This design was run with a modified .lib file in place of the original IHP SG13G2 PDK's. Gate delays, capacitances and power were changed (see the excerpt below), so these are not the results of the original IHP SG13G2. The PDK's .lef, .gds and wire RC files are unchanged.

### src/rtl/silo_ro_mem_sched.sv
// silo_ro_mem_sched: round-robin AR scheduler with in-order burst tracker and R-beat re-tagging
module silo_ro_mem_sched #(
  parameter int N_REQ = 3,
  parameter int TRK_DEPTH = 8,
  localparam int PW = (N_REQ > 1) ? $clog2(N_REQ) : 1,
  localparam int AW = $clog2(TRK_DEPTH)
) (
  input  logic                      clk,
  input  logic                      rst,
  input  logic [N_REQ-1:0]          req_valid,
  output logic [N_REQ-1:0]          req_ready,
  input  logic [N_REQ-1:0][31:0]    req_addr,
  input  logic [N_REQ-1:0][7:0]     req_len,
  input  logic [N_REQ-1:0][7:0]     req_slot,
  output logic                      m_arvalid,
  input  logic                      m_arready,
  output logic [31:0]               m_araddr,
  output logic [7:0]                m_arlen,
  output logic [2:0]                m_arsize,
  input  logic                      m_rvalid,
  output logic                      m_rready,
  input  logic [31:0]               m_rdata,
  input  logic                      m_rlast,
  output logic                      resp_valid,
  input  logic                      resp_ready,
  output logic [31:0]               resp_data,
  output logic [PW-1:0]             resp_req_id,
  output logic [7:0]                resp_slot,
  output logic [7:0]                resp_word_id,
  output logic                      resp_last,
  output logic [AW:0]               outstanding,
  output logic                      len_err
);
  logic [PW-1:0] rr_ptr, grant;
  logic [AW-1:0] wr_ptr, rd_ptr;
  logic [AW:0]   cnt;
  logic [7:0]    word_cnt;
  logic [PW-1:0] trk_id   [TRK_DEPTH];
  logic [7:0]    trk_slot [TRK_DEPTH];
  logic [7:0]    trk_len  [TRK_DEPTH];
  logic full, empty, cap, r_hs, pop;
  // Scan downward so the requester nearest rr_ptr overwrites the others.
  always_comb begin
    grant = '0;
    for (int i = N_REQ - 1; i >= 0; i--) begin
      int k;
      k = int'(rr_ptr) + i;
      k = (k >= N_REQ) ? k - N_REQ : k;
      if (req_valid[k]) grant = PW'(k);
    end
  end
  assign full = cnt == (AW+1)'(TRK_DEPTH);
  assign empty = cnt == '0;
  assign cap = (!m_arvalid || m_arready) && !full && |req_valid;
  assign req_ready = cap ? N_REQ'(1) << grant : '0;
  assign r_hs = m_rvalid && resp_ready;
  assign pop = r_hs && m_rlast && !empty;
  assign m_arsize = 3'd2;
  assign m_rready = resp_ready;
  assign resp_valid = m_rvalid;
  assign resp_data = m_rdata;
  assign resp_last = m_rlast;
  assign resp_req_id = trk_id[rd_ptr];
  assign resp_slot = trk_slot[rd_ptr];
  assign resp_word_id = word_cnt;
  assign outstanding = cnt;
  always_ff @(posedge clk or posedge rst) begin
    if (rst) begin
      m_arvalid <= 1'b0;
      m_araddr <= '0;
      m_arlen <= '0;
      rr_ptr <= '0;
      wr_ptr <= '0;
      rd_ptr <= '0;
      cnt <= '0;
      word_cnt <= '0;
      len_err <= 1'b0;
    end else begin
      if (cap) begin
        m_arvalid <= 1'b1;
        m_araddr <= req_addr[grant];
        m_arlen <= req_len[grant];
        rr_ptr <= (grant == PW'(N_REQ - 1)) ? '0 : grant + 1'b1;
        wr_ptr <= wr_ptr + 1'b1;
      end else if (m_arready) begin
        m_arvalid <= 1'b0;
      end
      if (pop) rd_ptr <= rd_ptr + 1'b1;
      cnt <= cnt + (AW+1)'(cap) - (AW+1)'(pop);
      if (r_hs) word_cnt <= m_rlast ? 8'd0 : word_cnt + 8'd1;
      if (m_rvalid && (empty || (m_rlast != (word_cnt == trk_len[rd_ptr])))) len_err <= 1'b1;
    end
  end
  always_ff @(posedge clk) begin
    if (cap) begin
      trk_id[wr_ptr] <= grant;
      trk_slot[wr_ptr] <= req_slot[grant];
      trk_len[wr_ptr] <= req_len[grant];
    end
  end
endmodule

### config.mk
export PLATFORM = ihp-sg13g2
export DESIGN_NAME = silo_ro_mem_sched
export DESIGN_NICKNAME = d
export VERILOG_FILES = /design/src/rtl/silo_ro_mem_sched.sv
export SDC_FILE = /design/constraint.sdc
export NUM_CORES = 1
export LEC_CHECK = 0
export BUFFER_PORTS_ARGS = -buffer_cell sg13g2_buf_4
export CAP_MARGIN = 15
export CORE_ASPECT_RATIO = 0.9
export CORE_MARGIN = 25
export CORE_UTILIZATION = 50
export CTS_BUF_LIST = sg13g2_buf_4 sg13g2_buf_8 sg13g2_buf_16
export CTS_CLUSTER_DIAMETER = 60
export DETAILED_ROUTE_END_ITERATION = 16
export LIB_FILES = /design/modified/sg13g2_stdcell_typ_1p20V_25C.lib
export PLACE_DENSITY = 0.77
export REMOVE_ABC_BUFFERS = 1
export SLEW_MARGIN = 20
export SYNTH_ARGS = -nofsm -noshare
export SYNTH_HDL_FRONTEND = slang
export SYNTH_SLANG_ARGS = --single-unit
### constraint.sdc
create_clock -name clk -period 1.5 [get_ports clk]
set_input_delay 0.075 -clock clk [delete_from_list [all_inputs] [get_ports clk]]
set_output_delay 0.075 -clock clk [all_outputs]
set_load 0.05 [all_outputs]
### ihp-sg13g2_excerpts/config.mk
# Excerpt of ihp-sg13g2/config.mk
# A value set with ?= is a default, which the design's own settings replace.
export DONT_USE_CELLS += \
sg13g2_lgcp_1 \
sg13g2_sighold \
sg13g2_slgcp_1 \
sg13g2_dfrbp_2
export CORE_MARGIN ?= 17.5
export PLACE_DENSITY ?= 0.65
export MIN_ROUTING_LAYER    ?= Metal2
export MAX_ROUTING_LAYER    ?= Metal5
### ihp-sg13g2_excerpts/tech.lef
# Excerpt of ihp-sg13g2/lef/sg13g2_tech.lef
LAYER Metal1
  TYPE ROUTING ;
  DIRECTION HORIZONTAL ;
  PITCH 0.42 ;
  WIDTH 0.16 ;
END Metal1
LAYER Metal2
  TYPE ROUTING ;
  DIRECTION VERTICAL ;
  PITCH 0.48 ;
  WIDTH 0.20 ;
END Metal2
LAYER Metal3
  TYPE ROUTING ;
  DIRECTION HORIZONTAL ;
  PITCH 0.42 ;
  WIDTH 0.20 ;
END Metal3
LAYER Metal4
  TYPE ROUTING ;
  DIRECTION VERTICAL ;
  PITCH 0.48 ;
  WIDTH 0.20 ;
END Metal4
LAYER Metal5
  TYPE ROUTING ;
  DIRECTION HORIZONTAL ;
  PITCH 0.42 ;
  WIDTH 0.20 ;
END Metal5
# Excerpt of ihp-sg13g2/lef/sg13g2_stdcell.lef
SITE CoreSite
  CLASS CORE ;
  SIZE 0.48 BY 3.78 ;
END CoreSite
### ihp-sg13g2_excerpts/setRC.tcl
# Excerpt of ihp-sg13g2/setRC.tcl
# Resistance in kohm and capacitance in pF, per um of wire. Final timing uses extracted values instead.
set_layer_rc -layer Metal2 -resistance 2.53519E-03 -capacitance 1.69121E-04
set_layer_rc -layer Metal3 -resistance 1.54329E-03 -capacitance 1.82832E-04
set_layer_rc -layer Metal4 -resistance 6.31424E-04 -capacitance 1.66454E-04
set_layer_rc -layer Metal5 -resistance 6.84051E-04 -capacitance 8.57431E-05
set_wire_rc -signal -resistance 2.07259E-03 -capacitance 1.73072E-04
set_wire_rc -clock -resistance 2.48603E-03 -capacitance 1.44812E-04
### ihp-sg13g2_excerpts/modified/cells.lib
/* Modified .lib (not the original IHP SG13G2 values) */
/* Excerpt of the modified library that the flow read. Cells: for some kinds of gate, the type with
   the most instances after synthesis (run 1). Some cells of the worst setup path after synthesis
   (run 1) are included. Some of that path's arcs have their delay table, with only the index points
   near the path's slews and loads. Of an arc's conditions, only those that set its delay on the
   path are kept. Further tables are examples, with their first few index points only. Everything
   else is left out. */
/* /design/modified/sg13g2_stdcell_typ_1p20V_25C.lib (modified) */
library (sg13g2_stdcell_typ_1p20V_25C) {
  delay_model : table_lookup;
  capacitive_load_unit (1,pf);
  leakage_power_unit : "1pW";
  time_unit : "1ns";
  voltage_unit : "1V";
  nom_voltage : 1.2;
  power_lut_template (POWER_7x7ds1) {
    variable_1 : input_transition_time;
    variable_2 : total_output_net_capacitance;
  }
  lu_table_template (TIMING_DELAY_7x7ds1) {
    variable_1 : input_net_transition;
    variable_2 : total_output_net_capacitance;
  }
  power_lut_template (passive_POWER_7x1ds1) {
    variable_1 : input_transition_time;
  }
  cell (sg13g2_a21oi_1) {
    area : 9.072;
    cell_leakage_power : 165.992;
    pin (Y) {
      direction : "output";
      function : "!((A1*A2)+B1)";
      max_capacitance : 0.3;
      timing () {
        related_pin : "A2";
        timing_sense : negative_unate;
        timing_type : combinational;
        cell_rise (TIMING_DELAY_7x7ds1) {
          index_1 ("0.0186, 0.0966");
          index_2 ("0.001, 0.0234");
          values ( \
            "0.0428575, 0.145432", \
            "0.0648371, 0.171317" \
          );
        }
      }
    }
    pin (A1) {
      direction : "input";
      capacitance : 0.0022303;
      rise_capacitance : 0.00220958;
      fall_capacitance : 0.00225102;
    }
    pin (A2) {
      direction : "input";
      capacitance : 0.00225662;
      rise_capacitance : 0.00229091;
      fall_capacitance : 0.00222234;
    }
    pin (B1) {
      direction : "input";
      capacitance : 0.00212993;
      rise_capacitance : 0.00218211;
      fall_capacitance : 0.00207776;
    }
  }
  cell (sg13g2_and2_1) {
    area : 9.072;
    cell_leakage_power : 195.406;
    pin (X) {
      direction : "output";
      function : "(A*B)";
      max_capacitance : 0.3;
      timing () {
        related_pin : "A";
        timing_sense : positive_unate;
        timing_type : combinational;
        cell_rise (TIMING_DELAY_7x7ds1) {
          index_1 ("0.0186, 0.0966, 0.174");
          index_2 ("0.001, 0.0234, 0.039");
          values ( \
            "0.0656345, 0.133731, 0.176997", \
            "0.0975023, 0.166563, 0.209753", \
            "0.118415, 0.188293, 0.231708" \
          );
        }
      }
    }
    pin (A) {
      direction : "input";
      capacitance : 0.00251713;
      rise_capacitance : 0.00251893;
      fall_capacitance : 0.00251533;
    }
    pin (B) {
      direction : "input";
      capacitance : 0.00251076;
      rise_capacitance : 0.0025636;
      fall_capacitance : 0.00245791;
    }
  }
  cell (sg13g2_buf_1) {
    area : 7.2576;
    cell_leakage_power : 222.84;
    pin (X) {
      direction : "output";
      function : "A";
      max_capacitance : 0.3;
      timing () {
        related_pin : "A";
        timing_sense : positive_unate;
        timing_type : combinational;
        cell_fall (TIMING_DELAY_7x7ds1) {
          index_1 ("0.0186, 0.0966, 0.174");
          index_2 ("0.001, 0.0234");
          values ( \
            "0.0353079, 0.072287", \
            "0.0572725, 0.0952311", \
            "0.0706321, 0.109521" \
          );
        }
      }
    }
    pin (A) {
      direction : "input";
      capacitance : 0.00162964;
      rise_capacitance : 0.00165077;
      fall_capacitance : 0.00160852;
    }
  }
  cell (sg13g2_buf_2) {
    area : 9.072;
    pin (X) {
      direction : "output";
      function : "A";
      max_capacitance : 0.6;
      timing () {
        related_pin : "A";
        timing_sense : positive_unate;
        timing_type : combinational;
        cell_rise (TIMING_DELAY_7x7ds1) {
          index_1 ("0.174, 0.3294");
          index_2 ("0.001, 0.0468, 0.078");
          values ( \
            "0.0788811, 0.127587, 0.156923", \
            "0.102371, 0.15391, 0.182768" \
          );
        }
      }
    }
    pin (A) {
      direction : "input";
      capacitance : 0.00188587;
      rise_capacitance : 0.00191736;
      fall_capacitance : 0.00185437;
    }
  }
  cell (sg13g2_dfrbpq_1) {
    area : 48.9888;
    cell_leakage_power : 730.038;
    pin (Q) {
      direction : "output";
      function : "IQ";
      max_capacitance : 0.3;
      timing () {
        related_pin : "CLK";
        timing_sense : non_unate;
        timing_type : rising_edge;
        cell_rise (TIMING_DELAY_7x7ds1) {
          index_1 ("0.0186, 0.0966");
          index_2 ("0.039, 0.0648, 0.108");
          values ( \
            "0.323144, 0.410825, 0.556666", \
            "0.369823, 0.457068, 0.603006" \
          );
        }
      }
    }
    pin (CLK) {
      direction : "input";
      capacitance : 0.00227114;
      rise_capacitance : 0.00243487;
      fall_capacitance : 0.00208012;
      internal_power () {
        rise_power (passive_POWER_7x1ds1) {
          index_1 ("0.0186, 0.0966, 0.174");
          values ( \
            "0.00773276, 0.00746235, 0.00748083" \
          );
        }
      }
    }
    pin (D) {
      direction : "input";
      capacitance : 0.00116409;
      rise_capacitance : 0.00115581;
      fall_capacitance : 0.00117237;
    }
    pin (RESET_B) {
      direction : "input";
      capacitance : 0.00417106;
      rise_capacitance : 0.0041792;
      fall_capacitance : 0.00416427;
    }
    ff (IQ,IQN) {
      clear : "RESET_B'";
      clocked_on : "CLK";
      next_state : "D";
    }
  }
  cell (sg13g2_inv_1) {
    area : 5.4432;
    cell_leakage_power : 103.325;
    pin (Y) {
      direction : "output";
      function : "!(A)";
      max_capacitance : 0.3;
      timing () {
        related_pin : "A";
        timing_sense : negative_unate;
        timing_type : combinational;
        cell_rise (TIMING_DELAY_7x7ds1) {
          index_1 ("0.0186, 0.0966, 0.174");
          index_2 ("0.001, 0.0234");
          values ( \
            "0.0211816, 0.0874438", \
            "0.0410284, 0.1312", \
            "0.0509431, 0.165861" \
          );
        }
      }
    }
    pin (A) {
      direction : "input";
      capacitance : 0.00240866;
      rise_capacitance : 0.00245213;
      fall_capacitance : 0.0023652;
    }
  }
  cell (sg13g2_mux2_1) {
    area : 18.144;
    cell_leakage_power : 480.361;
    pin (X) {
      direction : "output";
      function : "(!S*A0)+(S*A1)";
      max_capacitance : 0.3;
      timing () {
        related_pin : "A0";
        timing_sense : positive_unate;
        timing_type : combinational;
        cell_rise (TIMING_DELAY_7x7ds1) {
          index_1 ("0.0186, 0.0966");
          index_2 ("0.001, 0.0234, 0.039");
          values ( \
            "0.0715415, 0.135491, 0.175688", \
            "0.103701, 0.167952, 0.208236" \
          );
        }
      }
      internal_power () {
        related_pin : "S";
        rise_power (POWER_7x7ds1) {
          index_1 ("0.0186, 0.0966, 0.174");
          index_2 ("0.001, 0.0234");
          values ( \
            "0.00644451, 0.00671473", \
            "0.00637966, 0.00663618", \
            "0.0063575, 0.00656376" \
          );
        }
      }
    }
    pin (A0) {
      direction : "input";
      capacitance : 0.00228005;
      rise_capacitance : 0.00231487;
      fall_capacitance : 0.00224523;
    }
    pin (A1) {
      direction : "input";
      capacitance : 0.00236538;
      rise_capacitance : 0.00240006;
      fall_capacitance : 0.0023307;
    }
    pin (S) {
      direction : "input";
      capacitance : 0.00414125;
      rise_capacitance : 0.0041792;
      fall_capacitance : 0.0041033;
    }
  }
  cell (sg13g2_nand2_1) {
    area : 7.2576;
    cell_leakage_power : 90.1826;
    pin (Y) {
      direction : "output";
      function : "!(A*B)";
      max_capacitance : 0.3;
      timing () {
        related_pin : "A";
        timing_sense : negative_unate;
        timing_type : combinational;
        cell_rise (TIMING_DELAY_7x7ds1) {
          index_1 ("0.0186, 0.0966");
          index_2 ("0.001, 0.0234");
          values ( \
            "0.0145395, 0.0555906", \
            "0.0279716, 0.0828883" \
          );
        }
      }
    }
    pin (A) {
      direction : "input";
      capacitance : 0.00193357;
      rise_capacitance : 0.00196152;
      fall_capacitance : 0.00190563;
    }
    pin (B) {
      direction : "input";
      capacitance : 0.00199534;
      rise_capacitance : 0.00207434;
      fall_capacitance : 0.00191633;
    }
  }
  cell (sg13g2_nor2_1) {
    area : 7.2576;
    cell_leakage_power : 116.922;
    pin (Y) {
      direction : "output";
      function : "!(A+B)";
      max_capacitance : 0.3;
    }
    pin (A) {
      direction : "input";
      capacitance : 0.00261498;
      rise_capacitance : 0.00259047;
      fall_capacitance : 0.00263949;
    }
    pin (B) {
      direction : "input";
      capacitance : 0.00251039;
      rise_capacitance : 0.00257378;
      fall_capacitance : 0.00244699;
    }
  }
  cell (sg13g2_nor3_1) {
    area : 9.072;
    pin (Y) {
      direction : "output";
      function : "!(A+B+C)";
      max_capacitance : 0.3;
      timing () {
        related_pin : "C";
        timing_sense : negative_unate;
        timing_type : combinational;
        cell_rise (TIMING_DELAY_7x7ds1) {
          index_1 ("0.0186, 0.0966, 0.174");
          index_2 ("0.039, 0.0648");
          values ( \
            "0.459245, 0.72315", \
            "0.49429, 0.758919", \
            "0.529406, 0.794298" \
          );
        }
      }
    }
    pin (A) {
      direction : "input";
      capacitance : 0.00258944;
      rise_capacitance : 0.00255431;
      fall_capacitance : 0.00262457;
    }
    pin (B) {
      direction : "input";
      capacitance : 0.00259914;
      rise_capacitance : 0.00259088;
      fall_capacitance : 0.00260742;
    }
    pin (C) {
      direction : "input";
      capacitance : 0.00249293;
      rise_capacitance : 0.00255951;
      fall_capacitance : 0.00242635;
    }
  }
  cell (sg13g2_nor3_2) {
    area : 16.3296;
    pin (Y) {
      direction : "output";
      function : "!(A+B+C)";
      max_capacitance : 0.6;
      timing () {
        related_pin : "A";
        timing_sense : negative_unate;
        timing_type : combinational;
        cell_fall (TIMING_DELAY_7x7ds1) {
          index_1 ("0.0186, 0.0966, 0.174");
          index_2 ("0.001, 0.0468");
          values ( \
            "0.0307388, 0.0948575", \
            "0.0662378, 0.150078", \
            "0.0869959, 0.192955" \
          );
        }
      }
    }
    pin (A) {
      direction : "input";
      capacitance : 0.00495333;
      rise_capacitance : 0.00489676;
      fall_capacitance : 0.0050099;
    }
    pin (B) {
      direction : "input";
      capacitance : 0.00494655;
      rise_capacitance : 0.00494513;
      fall_capacitance : 0.00494796;
    }
    pin (C) {
      direction : "input";
      capacitance : 0.00479179;
      rise_capacitance : 0.00493911;
      fall_capacitance : 0.00464446;
    }
  }
  cell (sg13g2_o21ai_1) {
    area : 9.072;
    cell_leakage_power : 208.956;
    pin (Y) {
      direction : "output";
      function : "!((A1+A2)*B1)";
      max_capacitance : 0.3;
      timing () {
        related_pin : "B1";
        timing_sense : negative_unate;
        timing_type : combinational;
        when : "(!A1 * A2)";
        cell_fall (TIMING_DELAY_7x7ds1) {
          index_1 ("0.0186, 0.0966");
          index_2 ("0.001, 0.0234");
          values ( \
            "0.0314485, 0.129184", \
            "0.0528583, 0.169852" \
          );
        }
      }
      internal_power () {
        related_pin : "B1";
        rise_power (POWER_7x7ds1) {
          index_1 ("0.0186, 0.0966, 0.174");
          index_2 ("0.001, 0.0234, 0.039");
          values ( \
            "0.00132913, 0.00173218, 0.0017262", \
            "0.00120876, 0.00154695, 0.00157753", \
            "0.00132513, 0.00143342, 0.00154043" \
          );
        }
      }
    }
    pin (A1) {
      direction : "input";
      capacitance : 0.00286582;
      rise_capacitance : 0.00294455;
      fall_capacitance : 0.00278708;
    }
    pin (A2) {
      direction : "input";
      capacitance : 0.00283951;
      rise_capacitance : 0.00299841;
      fall_capacitance : 0.00268061;
    }
    pin (B1) {
      direction : "input";
      capacitance : 0.00272819;
      rise_capacitance : 0.00280468;
      fall_capacitance : 0.00265169;
    }
  }
  cell (sg13g2_or4_1) {
    area : 14.5152;
    cell_leakage_power : 222.155;
    pin (X) {
      direction : "output";
      function : "(A+B+C+D)";
      max_capacitance : 0.3;
      timing () {
        related_pin : "A";
        timing_sense : positive_unate;
        timing_type : combinational;
        cell_rise (TIMING_DELAY_7x7ds1) {
          index_1 ("0.0186, 0.0966, 0.174");
          index_2 ("0.001, 0.0234");
          values ( \
            "0.0668745, 0.135819", \
            "0.109524, 0.178317", \
            "0.138995, 0.209011" \
          );
        }
      }
    }
    pin (A) {
      direction : "input";
      capacitance : 0.00191501;
      rise_capacitance : 0.00192475;
      fall_capacitance : 0.00190526;
    }
    pin (B) {
      direction : "input";
      capacitance : 0.00184789;
      rise_capacitance : 0.00187387;
      fall_capacitance : 0.00182192;
    }
    pin (C) {
      direction : "input";
      capacitance : 0.00182365;
      rise_capacitance : 0.00186137;
      fall_capacitance : 0.00178593;
    }
    pin (D) {
      direction : "input";
      capacitance : 0.00176289;
      rise_capacitance : 0.00184006;
      fall_capacitance : 0.00168573;
    }
  }
  cell (sg13g2_tiehi) {
    area : 7.2576;
    cell_leakage_power : 70.8406;
    pin (L_HI) {
      direction : "output";
      function : "1";
    }
  }
  cell (sg13g2_xor2_1) {
    area : 14.5152;
    cell_leakage_power : 282.77;
    pin (X) {
      direction : "output";
      function : "(A^B)";
      max_capacitance : 0.3;
      timing () {
        related_pin : "A";
        timing_sense : non_unate;
        timing_type : combinational;
        cell_rise (TIMING_DELAY_7x7ds1) {
          index_1 ("0.0186, 0.0966, 0.174");
          index_2 ("0.001, 0.0234");
          values ( \
            "0.0563772, 0.18304", \
            "0.083846, 0.214816", \
            "0.100656, 0.241565" \
          );
        }
      }
    }
    pin (A) {
      direction : "input";
      capacitance : 0.00505584;
      rise_capacitance : 0.00511601;
      fall_capacitance : 0.00499565;
    }
    pin (B) {
      direction : "input";
      capacitance : 0.00451934;
      rise_capacitance : 0.00459076;
      fall_capacitance : 0.00444792;
    }
  }
}
The following results are with the modified .lib, not the original.
[The excerpt's cells in the synthesized netlist (run 1)]
Cells by type
  mux2_1: count 240, area 4354.6 um^2
  dfrbpq_1: count 206, area 10091.7 um^2
  buf_1: count 89, area 645.9 um^2
  o21ai_1: count 83, area 753.0 um^2
  nand2_1: count 50, area 362.9 um^2
  buf_2: count 26, area 235.9 um^2
  xor2_1: count 10, area 145.2 um^2
  inv_1: count 10, area 54.4 um^2
  a21oi_1: count 8, area 72.6 um^2
  and2_1: count 7, area 63.5 um^2
  nor2_1: count 7, area 50.8 um^2
  nor3_1: count 6, area 54.4 um^2
  nor3_2: count 2, area 32.7 um^2
  or4_1: count 1, area 14.5 um^2
  tiehi: count 1, area 7.3 um^2
  other types (22): count 116, area 2237.1 um^2
  total: count 862, area 19176.3 um^2

[Slew, load and delay along the worst setup path after synthesis (run 1)]
Ideal clock, no wire load.
Start of the path
  path kind: register -> register
  clock arrival at the launching flip-flop: 0.0000 ns
Arcs
  dfrbpq_1: arc CLK to Q, transitions rise to rise, input slew 0.0000 ns, load 0.0519 pF, arc delay 0.3560 ns
  buf_2: arc A to X, transitions rise to rise, input slew 0.2652 ns, load 0.0237 pF, arc delay 0.1176 ns
  nor3_2: arc A to Y, transitions rise to fall, input slew 0.0446 ns, load 0.0067 pF, arc delay 0.0513 ns
  a21oi_1: arc A2 to Y, transitions fall to rise, input slew 0.0791 ns, load 0.0048 pF, arc delay 0.0778 ns
  o21ai_1: arc B1 to Y, transitions rise to fall, input slew 0.0555 ns, load 0.0016 pF, arc delay 0.0445 ns
  buf_1: arc A to X, transitions fall to fall, input slew 0.0306 ns, load 0.0138 pF, arc delay 0.0600 ns
  nor3_1: arc C to Y, transitions fall to rise, input slew 0.0349 ns, load 0.0520 pF, arc delay 0.5996 ns
  a21o_1: arc B1 to X, transitions rise to rise, input slew 0.7816 ns, load 0.0012 pF, arc delay 0.1486 ns
At the end point
  arrival time: 1.4554 ns
  data required time: 1.3516 ns
  setup slack: -0.1038 ns

The following results are with the modified .lib, not the original.
==> results of run 1 <==
## state kept, by name, summed over array words and instances (netlist names)
signal,flops
len_err,1
rd_ptr,3
trk_slot,64
outstanding,4
m_arvalid,1
wr_ptr,3
trk_id,16
m_arlen,8
resp_word_id,8
m_araddr,32
trk_len,64
rr_ptr,2
## kinds of logic after synthesis
logic type,share of synthesized area (%)
multiplexers,29.07
XOR/XNOR,1.438
buffers and inverters,5.904
AND/OR/NAND/NOR,6.055
AO/OA/AOI/OAI,4.835
other,0.07569
flip-flops,52.63
## cell type report
| type | instances | area, sq um | area share, % |
|---|---|---|---|
| Sequential cell | 206 | 10090 | 40.96 |
| Multi-Input combinational cell | 521 | 7938 | 32.22 |
| Timing Repair Buffer | 334 | 4059 | 16.47 |
| Clock buffer | 33 | 1388 | 5.633 |
| Tie cell | 147 | 1067 | 4.330 |
| Inverter | 10 | 54.43 | 0.2209 |
| Clock inverter | 6 | 39.92 | 0.1620 |
## worst paths after layout
check / from / to / slack, ns
min: m_arready / m_arvalid / 0.1
max in group asynchronous: rst / m_araddr[28] / 0.92
max reg2reg: rd_ptr[1] / len_err / 0.1
min reg2reg: m_araddr[7] / m_araddr[7] / 0.30
max: rd_ptr[1] / len_err / 0.1
min in group asynchronous: rst / m_arlen[7] / 0.23
## worst max-delay path, stage by stage, from the launching register on
cell and delay, ns:
dfrbpq_1 0.24, buf_1 0.09, buf_1 0.14, buf_1 0.17, mux2_1 0.19, xor2_1 0.10, nor4_2 0.13, a21oi_1 0.08
nor3_2 0.10
## what timing repair did
item	CTS	global route
cloned	0	0
setup buffers	0	1
pin swaps	0	1
resized for setup	1	3
setup endpoints to repair	4	53
## through the flow
stage	util, %	std cells	area [sq um]	setup slack (ns)
floorplan	-	884	19150	-1.839
global placement	62.08	1217	23200	0.07803
detailed placement	62.08	1217	23200	0.04521
CTS	65.91	1256	24630	0.01963
global route	65.95	1257	24640	0.004781
finish	65.95	1257	24640	0.09882
## layer usage
layer,GRT usage (%),share of wire [%],vias to the layer above
Metal2,22.47,58,3366
Metal5,0,0.23,-
Metal3,13.41,41,65
Metal1,-,-,3830
Metal4,0,0.99,6
## power by group through the flow
stage               registers (W)  clock network [W]  logic, W
floorplan                 0.00896                  0   0.00381
global placement          0.00831                  0   0.00658
detailed placement        0.00837                  0   0.00669
CTS                       0.00835            0.00414   0.00674
global route              0.00854            0.00434   0.00721
finish                    0.00832            0.00411   0.00666
## cell usage after synthesis (all sizes together)
master,n,area share (%)
xor2,10,0.76
xnor2,9,0.68
dfrbpq,206,53
a22oi,2,0.11
nor2b,3,0.16
nand3,11,0.52
buf,123,5.6
tiehi,1,0.038
nand2b,33,1.6
nor4,3,0.28
a21o,4,0.26
and2,7,0.33
and3,1,0.066
nand3b,1,0.066
inv,10,0.28
a221oi,2,0.15
a21oi,8,0.38
or3,1,0.066
nand4,1,0.057
and4,2,0.15
nor2,8,0.32
or4,1,0.076
nand2,50,1.9
o21ai,83,3.9
or2,1,0.047
mux4,32,6.4
mux2,240,23
nor3,8,0.45
tielo,1,0.038
## placed cells by master, fill, tap and decap left out, types with 4 or more instances in the layout
cell,synthesis,routed
o21ai_1,83,83
xor2_1,10,10
buf_1,89,99
buf_8,2,5
buf_2,26,13
xnor2_1,9,9
nand3_1,11,11
dfrbpq_1,206,205
a21o_1,4,4
nand2_1,50,50
nor3_1,6,6
nand2b_1,33,33
buf_16,2,28
nor2_1,7,7
a21oi_1,8,8
tiehi,1,145
mux2_1,240,240
mux4_1,32,32
inv_1,10,14
buf_4,4,222
and2_1,7,7
==> metrics.cfg, run 1 <==
[power]
p_seq_share_pct = 43.6
leakage_nw = 1418
powerDensity_nw_per_um2 = 774.8
switching_share_pct = 29.18
p_int_w = 0.01352
peakVddDrop_v = 0.009143
p_comb_share_pct = 34.9
finalPower_w = 0.01909
switching_power_w = 0.005570
p_clk_share_pct = 21.5

[run_status]
status = finished, final reports clean

[floorplan]
fp.dieW_um = 256.4
taps = 0
rows = 48
pin_count = 290
die_height_um = 235.8
initial_core_util_pct = 51.33
coreArea_sq_um = 37360
fp.dieArea_sq_um = 60460

[clock_tree]
cts_tree = built
clk_path_buf_depth = 3
cts_buffers = 32
htreeDepth = 2
insertion_delay_ns = 0.17
clock_sink_count = 206
cts-root-buf = buf_8
clkTransAtPathRegs_ns = 0.02
ctsHoldBuffers = 0

[detailed_routing]
wl_metal2_um = 23990
wl_um = 41170
first_pass_iters = 4
via_count = 7267
wl_metal4_um = 407
detail-route-antenna-nets = 0
drc = 0
drtIter0Drc = 427
drt-vias-per-instance = 5.781
wire_per_inst_um = 32.75
metal3WireLength_um = 16680

[synth]
syn_area_per_cell_sq_um = 22.25
yosysSeqAreaShare_pct = 52.63
yosys_warnings = 1
ys_types = 37
netlist_instances = 862
syn_area_sq_um = 19180
ys_ff_latch = 206

[placement]
numPortBuffers = 222
place_congestion = 0.5413
dp_hpwl_um = 33200

[cells_and_area]
fillers = 1690
num_antenna_cells = 0
area_delta_synth_final_pct = 28.49
nNetsFinal = 1437
drive_above_1_share_pct = 22.04

[hold_path]
whs_path_depth = 3
min_path_type = in2reg

[grt]
grt_pass1_wl_um = 60240
grt-ovfl-total = 0
grt_pass1_vias = 7966
grt_usage_pct = 8.723
grt_max_degree = 9
antenna_found_initial = 0

[sta]
finalCritPeriodShare_pct = 93.41
period_minus_slack_ns = 1.401
rsz0062_at_grt = no
setup_viol = 0
drv_slew = 0
hold_viol = 0
max_clock_freq_ghz = 0.7137
tightest_slew_ns = 0.3057
drv_fanout = 0
setup_tns_ns = 0
fin_skew_ns = 0.007470
slew_headroom_pct = 87.81
hold_ws_ns = 0.09951

[critical_path]
worstSetupEndpointType = flop
crit_type = reg2reg
crit_arrival_ns = 1.41
reg2regPathDepth = 8
start_kind = flop
required_ns = 1.51
path_max_fanout = 8

[run]
cap_violations = 0

Power figures use the tool's default switching activity.
==> run 2, diff against run 1 <==
==> constraint.sdc (replaced) <==
create_clock -name clk -period 1.5 [get_ports clk]
set_input_delay 0.3 -clock clk [delete_from_list [all_inputs] [get_ports clk]]
set_output_delay 0.3 -clock clk [all_outputs]
set_load 0.05 [all_outputs]
The following results are with the modified .lib, not the original.
==> metrics.cfg, run 2 (same netlist as run 1, synthesis figures left out) <==
[power]
leakage_nw = 1397  ; was 1418 nW
peakVddDrop_v = 0.007017  ; was 0.009143 V
powerDensity_nw_per_um2 = 778.9  ; was 774.8 nW/um^2

[floorplan]
fp.dieArea_sq_um = 60460  ; unchanged
pin_count = 290  ; unchanged
initial_core_util_pct = 51.33  ; unchanged
coreArea_sq_um = 37360  ; unchanged
fp.dieW_um = 256.4  ; unchanged
taps = 0  ; unchanged
die_height_um = 235.8  ; unchanged
rows = 48  ; unchanged

[run_status]
status = finished, final reports clean  ; unchanged

[hold_path]
min_path_type = in2reg  ; unchanged
hold_start = m_rlast  ; was m_arready

[cells_and_area]
drive_above_1_share_pct = 22.88  ; was 22.04%
mostFrequentLayoutCell = mux2_1  ; unchanged
final_util_pct = 66.21  ; was 65.95%
num_antenna_cells = 0  ; unchanged
final_cell_mix = mux2_1 (240), buf_4 (223), dfrbpq_1 (205), tiehi (145), buf_1 (92)  ; was mux2_1 (240), buf_4 (222), dfrbpq_1 (205), tiehi (145), buf_1 (99)
nNetsFinal = 1439  ; was 1,437
layout.cells.non_filler = 1259  ; was 1,257
area_delta_synth_final_pct = 29.00  ; was 28.49%
reg_top3 = trk_len: 64 flops, trk_slot: 64 flops, m_araddr: 32 flops  ; unchanged

[grt]
grt_usage_pct = 8.739  ; was 8.723%
antenna_found_initial = 0  ; unchanged
use_metal2_pct = 22.29  ; was 22.47%
grt_util_metal3_pct = 13.55  ; was 13.41%
grt_max_degree = 9  ; unchanged
grt-ovfl-total = 0  ; unchanged
grt_pass1_vias = 8018  ; was 7,966
grt_use_metal4_pct = 0.05789  ; was 0%
grt_pass1_wl_um = 60200  ; was 60,240 um
grt-busiest-layer = Metal2  ; unchanged

[sta]
max_clock_freq_ghz = 0.7073  ; was 0.7137 GHz
hold_viol = 0  ; unchanged
setup_tns_ns = 0  ; unchanged
period_minus_slack_ns = 1.414  ; was 1.401 ns
finalCritPeriodShare_pct = 94.26  ; was 93.41%
drv_fanout = 0  ; unchanged
slew_headroom_pct = 87.90  ; was 87.81%
drv_slew = 0  ; unchanged
rsz0062_at_grt = no  ; unchanged
setup_ws_ns = 0.08617  ; was 0.09882 ns
fin_skew_ns = 0.005849  ; was 0.007470 ns
tightest_slew_ns = 0.3033  ; was 0.3057 ns
setup_viol = 0  ; unchanged

[detailed_routing]
drt-vias-per-instance = 5.758  ; was 5.781
wl_um = 40970  ; was 41,170 um
first_pass_iters = 4  ; unchanged
via_count = 7249  ; was 7,267
detail-route-antenna-nets = 0  ; unchanged
drc = 0  ; unchanged
wire_per_inst_um = 32.54  ; was 32.75 um
drtIter0Drc = 360  ; was 427

[clock_tree]
clkTransAtPathRegs_ns = 0.02  ; about the same
cts_tree = built  ; unchanged
clock_sink_count = 206  ; unchanged
insertion_delay_ns = 0.17  ; about the same
cts_buffers = 33  ; was 32
cts-root-buf = buf_8  ; unchanged
clk_path_buf_depth = 3  ; unchanged
post-cts-setup-buffers = 0  ; unchanged
htreeDepth = 2  ; unchanged

[critical_path]
worstPathCellList = buf_1 > mux2_1 > mux4_1 > xor2_1 > nor4_2 > a21oi_1 > nor3_2  ; was buf_1 > buf_1 > buf_1 > mux2_1 > xor2_1 > nor4_2 > a21oi_1 > nor3_2
required_ns = 1.51  ; about the same
r2r_slack_ns = 0.09  ; was 0.1 ns
crit_type = reg2reg  ; unchanged
start_kind = flop  ; unchanged
max_stage_delay_ns = 0.23  ; was 0.24 ns
slowest_stage = nor4_2  ; was dfrbpq_1
crit_arrival_ns = 1.43  ; was 1.41 ns
path_max_fanout = 8  ; unchanged
worstSetupEndpointType = flop  ; unchanged
r2r-start = rd_ptr[0]  ; was rd_ptr[1]
cp-startpoint = rd_ptr[0]  ; was rd_ptr[1]

[placement]
placed_cells = 1219  ; was 1,217
dp_slack_ns = 0.07868  ; was 0.04521 ns
place_congestion = 0.5399  ; was 0.5413
numPortBuffers = 222  ; unchanged
dp_hpwl_um = 32920  ; was 33,200 um

[run]
cap_violations = 0  ; unchanged

[run 2: path summary, 6_finish.rpt]
kind / to / depth (start not counted)
worst max register to register: len_err / 7
min in group asynchronous: rd_ptr[0] / 2
max in group asynchronous: m_araddr[23] / 4
worst max-delay path: len_err / 7
worst min-delay path: resp_word_id[3] / 2
worst min register to register: m_araddr[25] / 2
[run 2: timing repair]
| action | in CTS | in global routing |
|---|---|---|
| endpoints found under the setup margin | 4 | 10 |
| hold buffers | 0 | 0 |
| gates resized for setup | 1 | 7 |
| cloned | 0 | 0 |
[run 2: through the flow]
step	hold WS, ns	instance area, sq um	total power (W)
final	0.2928	24740	0.01927
after global routing	0.2867	24740	0.02026
after CTS	0.2766	24720	0.01940
after detailed placement	0.2990	23220	0.01505
after global placement	0.2941	23220	0.01490
after floorplan	0.2848	19150	0.01277
[run 2: final cells by class]
cell class,instances,area [sq um]
clock buffer,35,1457
clock inverter,5,34.47
fill,1742,12620
inverter,10,54.43
multi-input combinational,521,7945
sequential,206,10090
tie,147,1067
timing repair buffer,335,4086
[run 2: routing by layer]
metal / wire, um / part of all wire [%]
Metal2: 23770 / 58
Metal3: 16730 / 41
Metal4: 378 / 0.92
Metal5: 95 / 0.23
[run 2: critical path, delay by kind of cell, from the launching register on]
kind | cells | cell delay, ns
xor gates and xnor gates | 1 | 0.10
buffers and inverters | 1 | 0.14
AOI/OAI and AO/OA | 1 | 0.09
DFF | 1 | 0.21
muxes | 2 | 0.37
and+or+nand+nor | 2 | 0.34
[run 2: power by group]
part | internal, W | switching, W | total [W]
sequential | 0.00751 | 0.000780 | 0.00829
clock | 0.00290 | 0.00136 | 0.00426
combinational | 0.00326 | 0.00346 | 0.00672
==> run 3, diff against run 2 <==
==> constraint.sdc (replaced) <==
create_clock -name clk -period 1.6 [get_ports clk]
set_input_delay 0.32 -clock clk [delete_from_list [all_inputs] [get_ports clk]]
set_output_delay 0.32 -clock clk [all_outputs]
set_load 0.05 [all_outputs]
The following results are with the modified .lib, not the original.
==> metrics.cfg, run 3 (same netlist as run 1, synthesis figures left out) <==
[clock_tree]
cts_buffers = 33  ; unchanged
cts-root-buf = buf_8  ; unchanged
htreeDepth = 2  ; unchanged
clk_path_buf_depth = 3  ; unchanged
cts_tree = built  ; unchanged
clock_sink_count = 206  ; unchanged
clkTransAtPathRegs_ns = 0.02  ; about the same
insertion_delay_ns = 0.17  ; about the same

[placement]
numPortBuffers = 222  ; unchanged
placed_cells = 1212  ; was 1,219
dp_hpwl_um = 32830  ; was 32,920 um
place_congestion = 0.5440  ; was 0.5399

[critical_path]
reg2regPathDepth = 8  ; was 7
worstSetupEndpointType = output port  ; was flop
worstPathCellList = nor3_2 > a21oi_1 > o21ai_1 > nor3_1 > buf_4  ; was buf_1 > mux2_1 > mux4_1 > xor2_1 > nor4_2 > a21oi_1 > nor3_2
path_delay_family = flip-flops  ; was multiplexers
crit_arrival_ns = 1.17  ; was 1.43 ns
start_kind = flop  ; unchanged
path_max_fanout = 8  ; unchanged
worst-path-buf-inv = 1  ; unchanged
r2r_slack_ns = 0.14  ; was 0.09 ns
crit_type = reg2out  ; was reg2reg
r2r-start = rd_ptr[0]  ; unchanged
required_ns = 1.28  ; was 1.51 ns
slowest_stage = dfrbpq_1  ; was nor4_2
worstReg2RegEnd = len_err  ; unchanged
max_stage_delay_ns = 0.32  ; was 0.23 ns

[detailed_routing]
first_pass_iters = 4  ; unchanged
drtIter0Drc = 487  ; was 360
wire_per_inst_um = 32.66  ; was 32.54 um
via_count = 7139  ; was 7,249
wl_um = 40960  ; was 40,970 um
drt-vias-per-instance = 5.693  ; was 5.758
detail-route-antenna-nets = 0  ; unchanged
drc = 0  ; unchanged

[floorplan]
rows = 48  ; unchanged
taps = 0  ; unchanged
fp.dieArea_sq_um = 60460  ; unchanged
initial_core_util_pct = 51.33  ; unchanged
fp.dieW_um = 256.4  ; unchanged
pin_count = 290  ; unchanged
coreArea_sq_um = 37360  ; unchanged
die_height_um = 235.8  ; unchanged

[power]
p_clk_share_pct = 21.9  ; was 22.1%
powerDensity_nw_per_um2 = 729.6  ; was 778.9 nW/um^2
finalPower_w = 0.01800  ; was 0.01927 W
leakage_nw = 1415  ; was 1397 nW
p_comb_share_pct = 34.7  ; was 34.9%
switching_share_pct = 29.09  ; was 29.05%
p_int_w = 0.01276  ; was 0.01367 W
peakVddDrop_v = 0.01295  ; was 0.007017 V
switching_power_w = 0.005235  ; was 0.005597 W
p_seq_share_pct = 43.4  ; was 43.0%

[cells_and_area]
mostFrequentLayoutCell = mux2_1  ; unchanged
drive_above_1_share_pct = 22.89  ; was 22.88%
layout.cells.non_filler = 1254  ; was 1,259
final_cell_mix = mux2_1 (240), buf_4 (222), dfrbpq_1 (206), tiehi (145), buf_1 (87)  ; was mux2_1 (240), buf_4 (223), dfrbpq_1 (205), tiehi (145), buf_1 (92)
area_delta_synth_final_pct = 28.62  ; was 29.00%
num_antenna_cells = 0  ; unchanged
final_util_pct = 66.02  ; was 66.21%
nNetsFinal = 1433  ; was 1,439
reg_top3 = trk_len: 64 flops, trk_slot: 64 flops, m_araddr: 32 flops  ; unchanged

[hold_path]
whs_path_depth = 2  ; unchanged
hold_start = m_araddr[27]  ; was m_rlast
min_path_type = reg2reg  ; was in2reg
hold_end = m_araddr[27]  ; was resp_word_id[3]

[grt]
grt_pass1_wl_um = 59850  ; was 60,200 um
grt_usage_pct = 8.707  ; was 8.739%
grt_pass1_vias = 7755  ; was 8,018
grt_max_degree = 9  ; unchanged
grt-ovfl-total = 0  ; unchanged
antenna_found_initial = 0  ; unchanged

[sta]
max_clock_freq_ghz = 0.6727
period_minus_slack_ns = 1.486
fin_skew_ns = 0.005220  ; was 0.005849 ns
rsz0062_at_grt = no  ; unchanged
finalCritPeriodShare_pct = 92.90
drv_fanout = 0  ; unchanged
slew_headroom_pct = 88.28  ; was 87.90%
drv_slew = 0  ; unchanged
hold_viol = 0  ; unchanged
setup_viol = 0  ; unchanged
tightest_slew_ns = 0.2938  ; was 0.3033 ns

[run_status]
status = finished, final reports clean  ; unchanged

[run]
cap_violations = 0  ; unchanged

==> run 3: layout make-up <==
cell class,count,area [sq um]
tie,147,1067
clock buffer,35,1435
clock inverter,6,43.55
timing repair buffer,329,4035
multi-input combinational,521,7938
sequential,206,10090
fill,1700,12700
inverter,10,54.43
==> run 3: per-layer routing <==
metal   vias up  wire, um  GRT usage, %
Metal5        -        93             0
Metal4        6       207             0
Metal3       44     16290         13.07
Metal2     3263     24360         22.83
Metal1     3826         -             -
==> run 3: timing repair <==
| item | CTS | global route |
|---|---|---|
| hold endpoints to repair | 0 | 0 |
| endpoints found under the setup margin | 1 | 4 |
| hold buffers | 0 | 0 |
| pin swaps | 1 | 0 |
| resized for setup | 0 | 2 |
| setup buffers | 1 | 0 |
==> run 3: worst max-delay path by stage <==
stage                           endpoint  slack (ns)  depth (start not counted)            from
after detailed placement  trk_slot[0][0]        0.09                          6  outstanding[1]
after global routing        req_ready[0]        0.01                          5  outstanding[1]
final                       req_ready[0]        0.11                          5  outstanding[1]
after global placement           len_err        0.15                          8       rd_ptr[0]
after floorplan                rr_ptr[0]       -1.85                          4    req_valid[2]
after CTS                 resp_req_id[0]        0.05                          5       rd_ptr[0]
==> run 3: power by group through the flow <==
stage | clock [W] | combinational (W) | sequential (W)
4_1_cts | 0.00398 | 0.00633 | 0.00783
3_5_place_dp | 0 | 0.00629 | 0.00784
5_1_grt | 0.00416 | 0.00675 | 0.00800
2_1_floorplan | 0 | 0.00357 | 0.00840
3_3_place_gp | 0 | 0.00619 | 0.00778
6_report | 0.00394 | 0.00625 | 0.00781
==> run 3: worst reg2reg max path: stages, from the launching register on <==
cell and delay (ns):
dfrbpq_1 0.23, buf_2 0.13, buf_2 0.15, mux4_1 0.24, mux2_1 0.13, xor2_1 0.11
nor4_2 0.13, a21oi_1 0.08, nor3_2 0.10
==> run 3: through the flow <==
step	worst slack, ns	instance area, sq um	TNS [ns]	hold WS, ns
after floorplan	-1.848	19150	-244.92	0.2848
after global placement	0.1457	23170	0	0.2959
after detailed placement	0.09129	23170	0	0.2989
after CTS	0.05388	24660	0	0.3044
after global routing	0.01444	24670	0	0.3157
final	0.1136	24670	0	0.3056
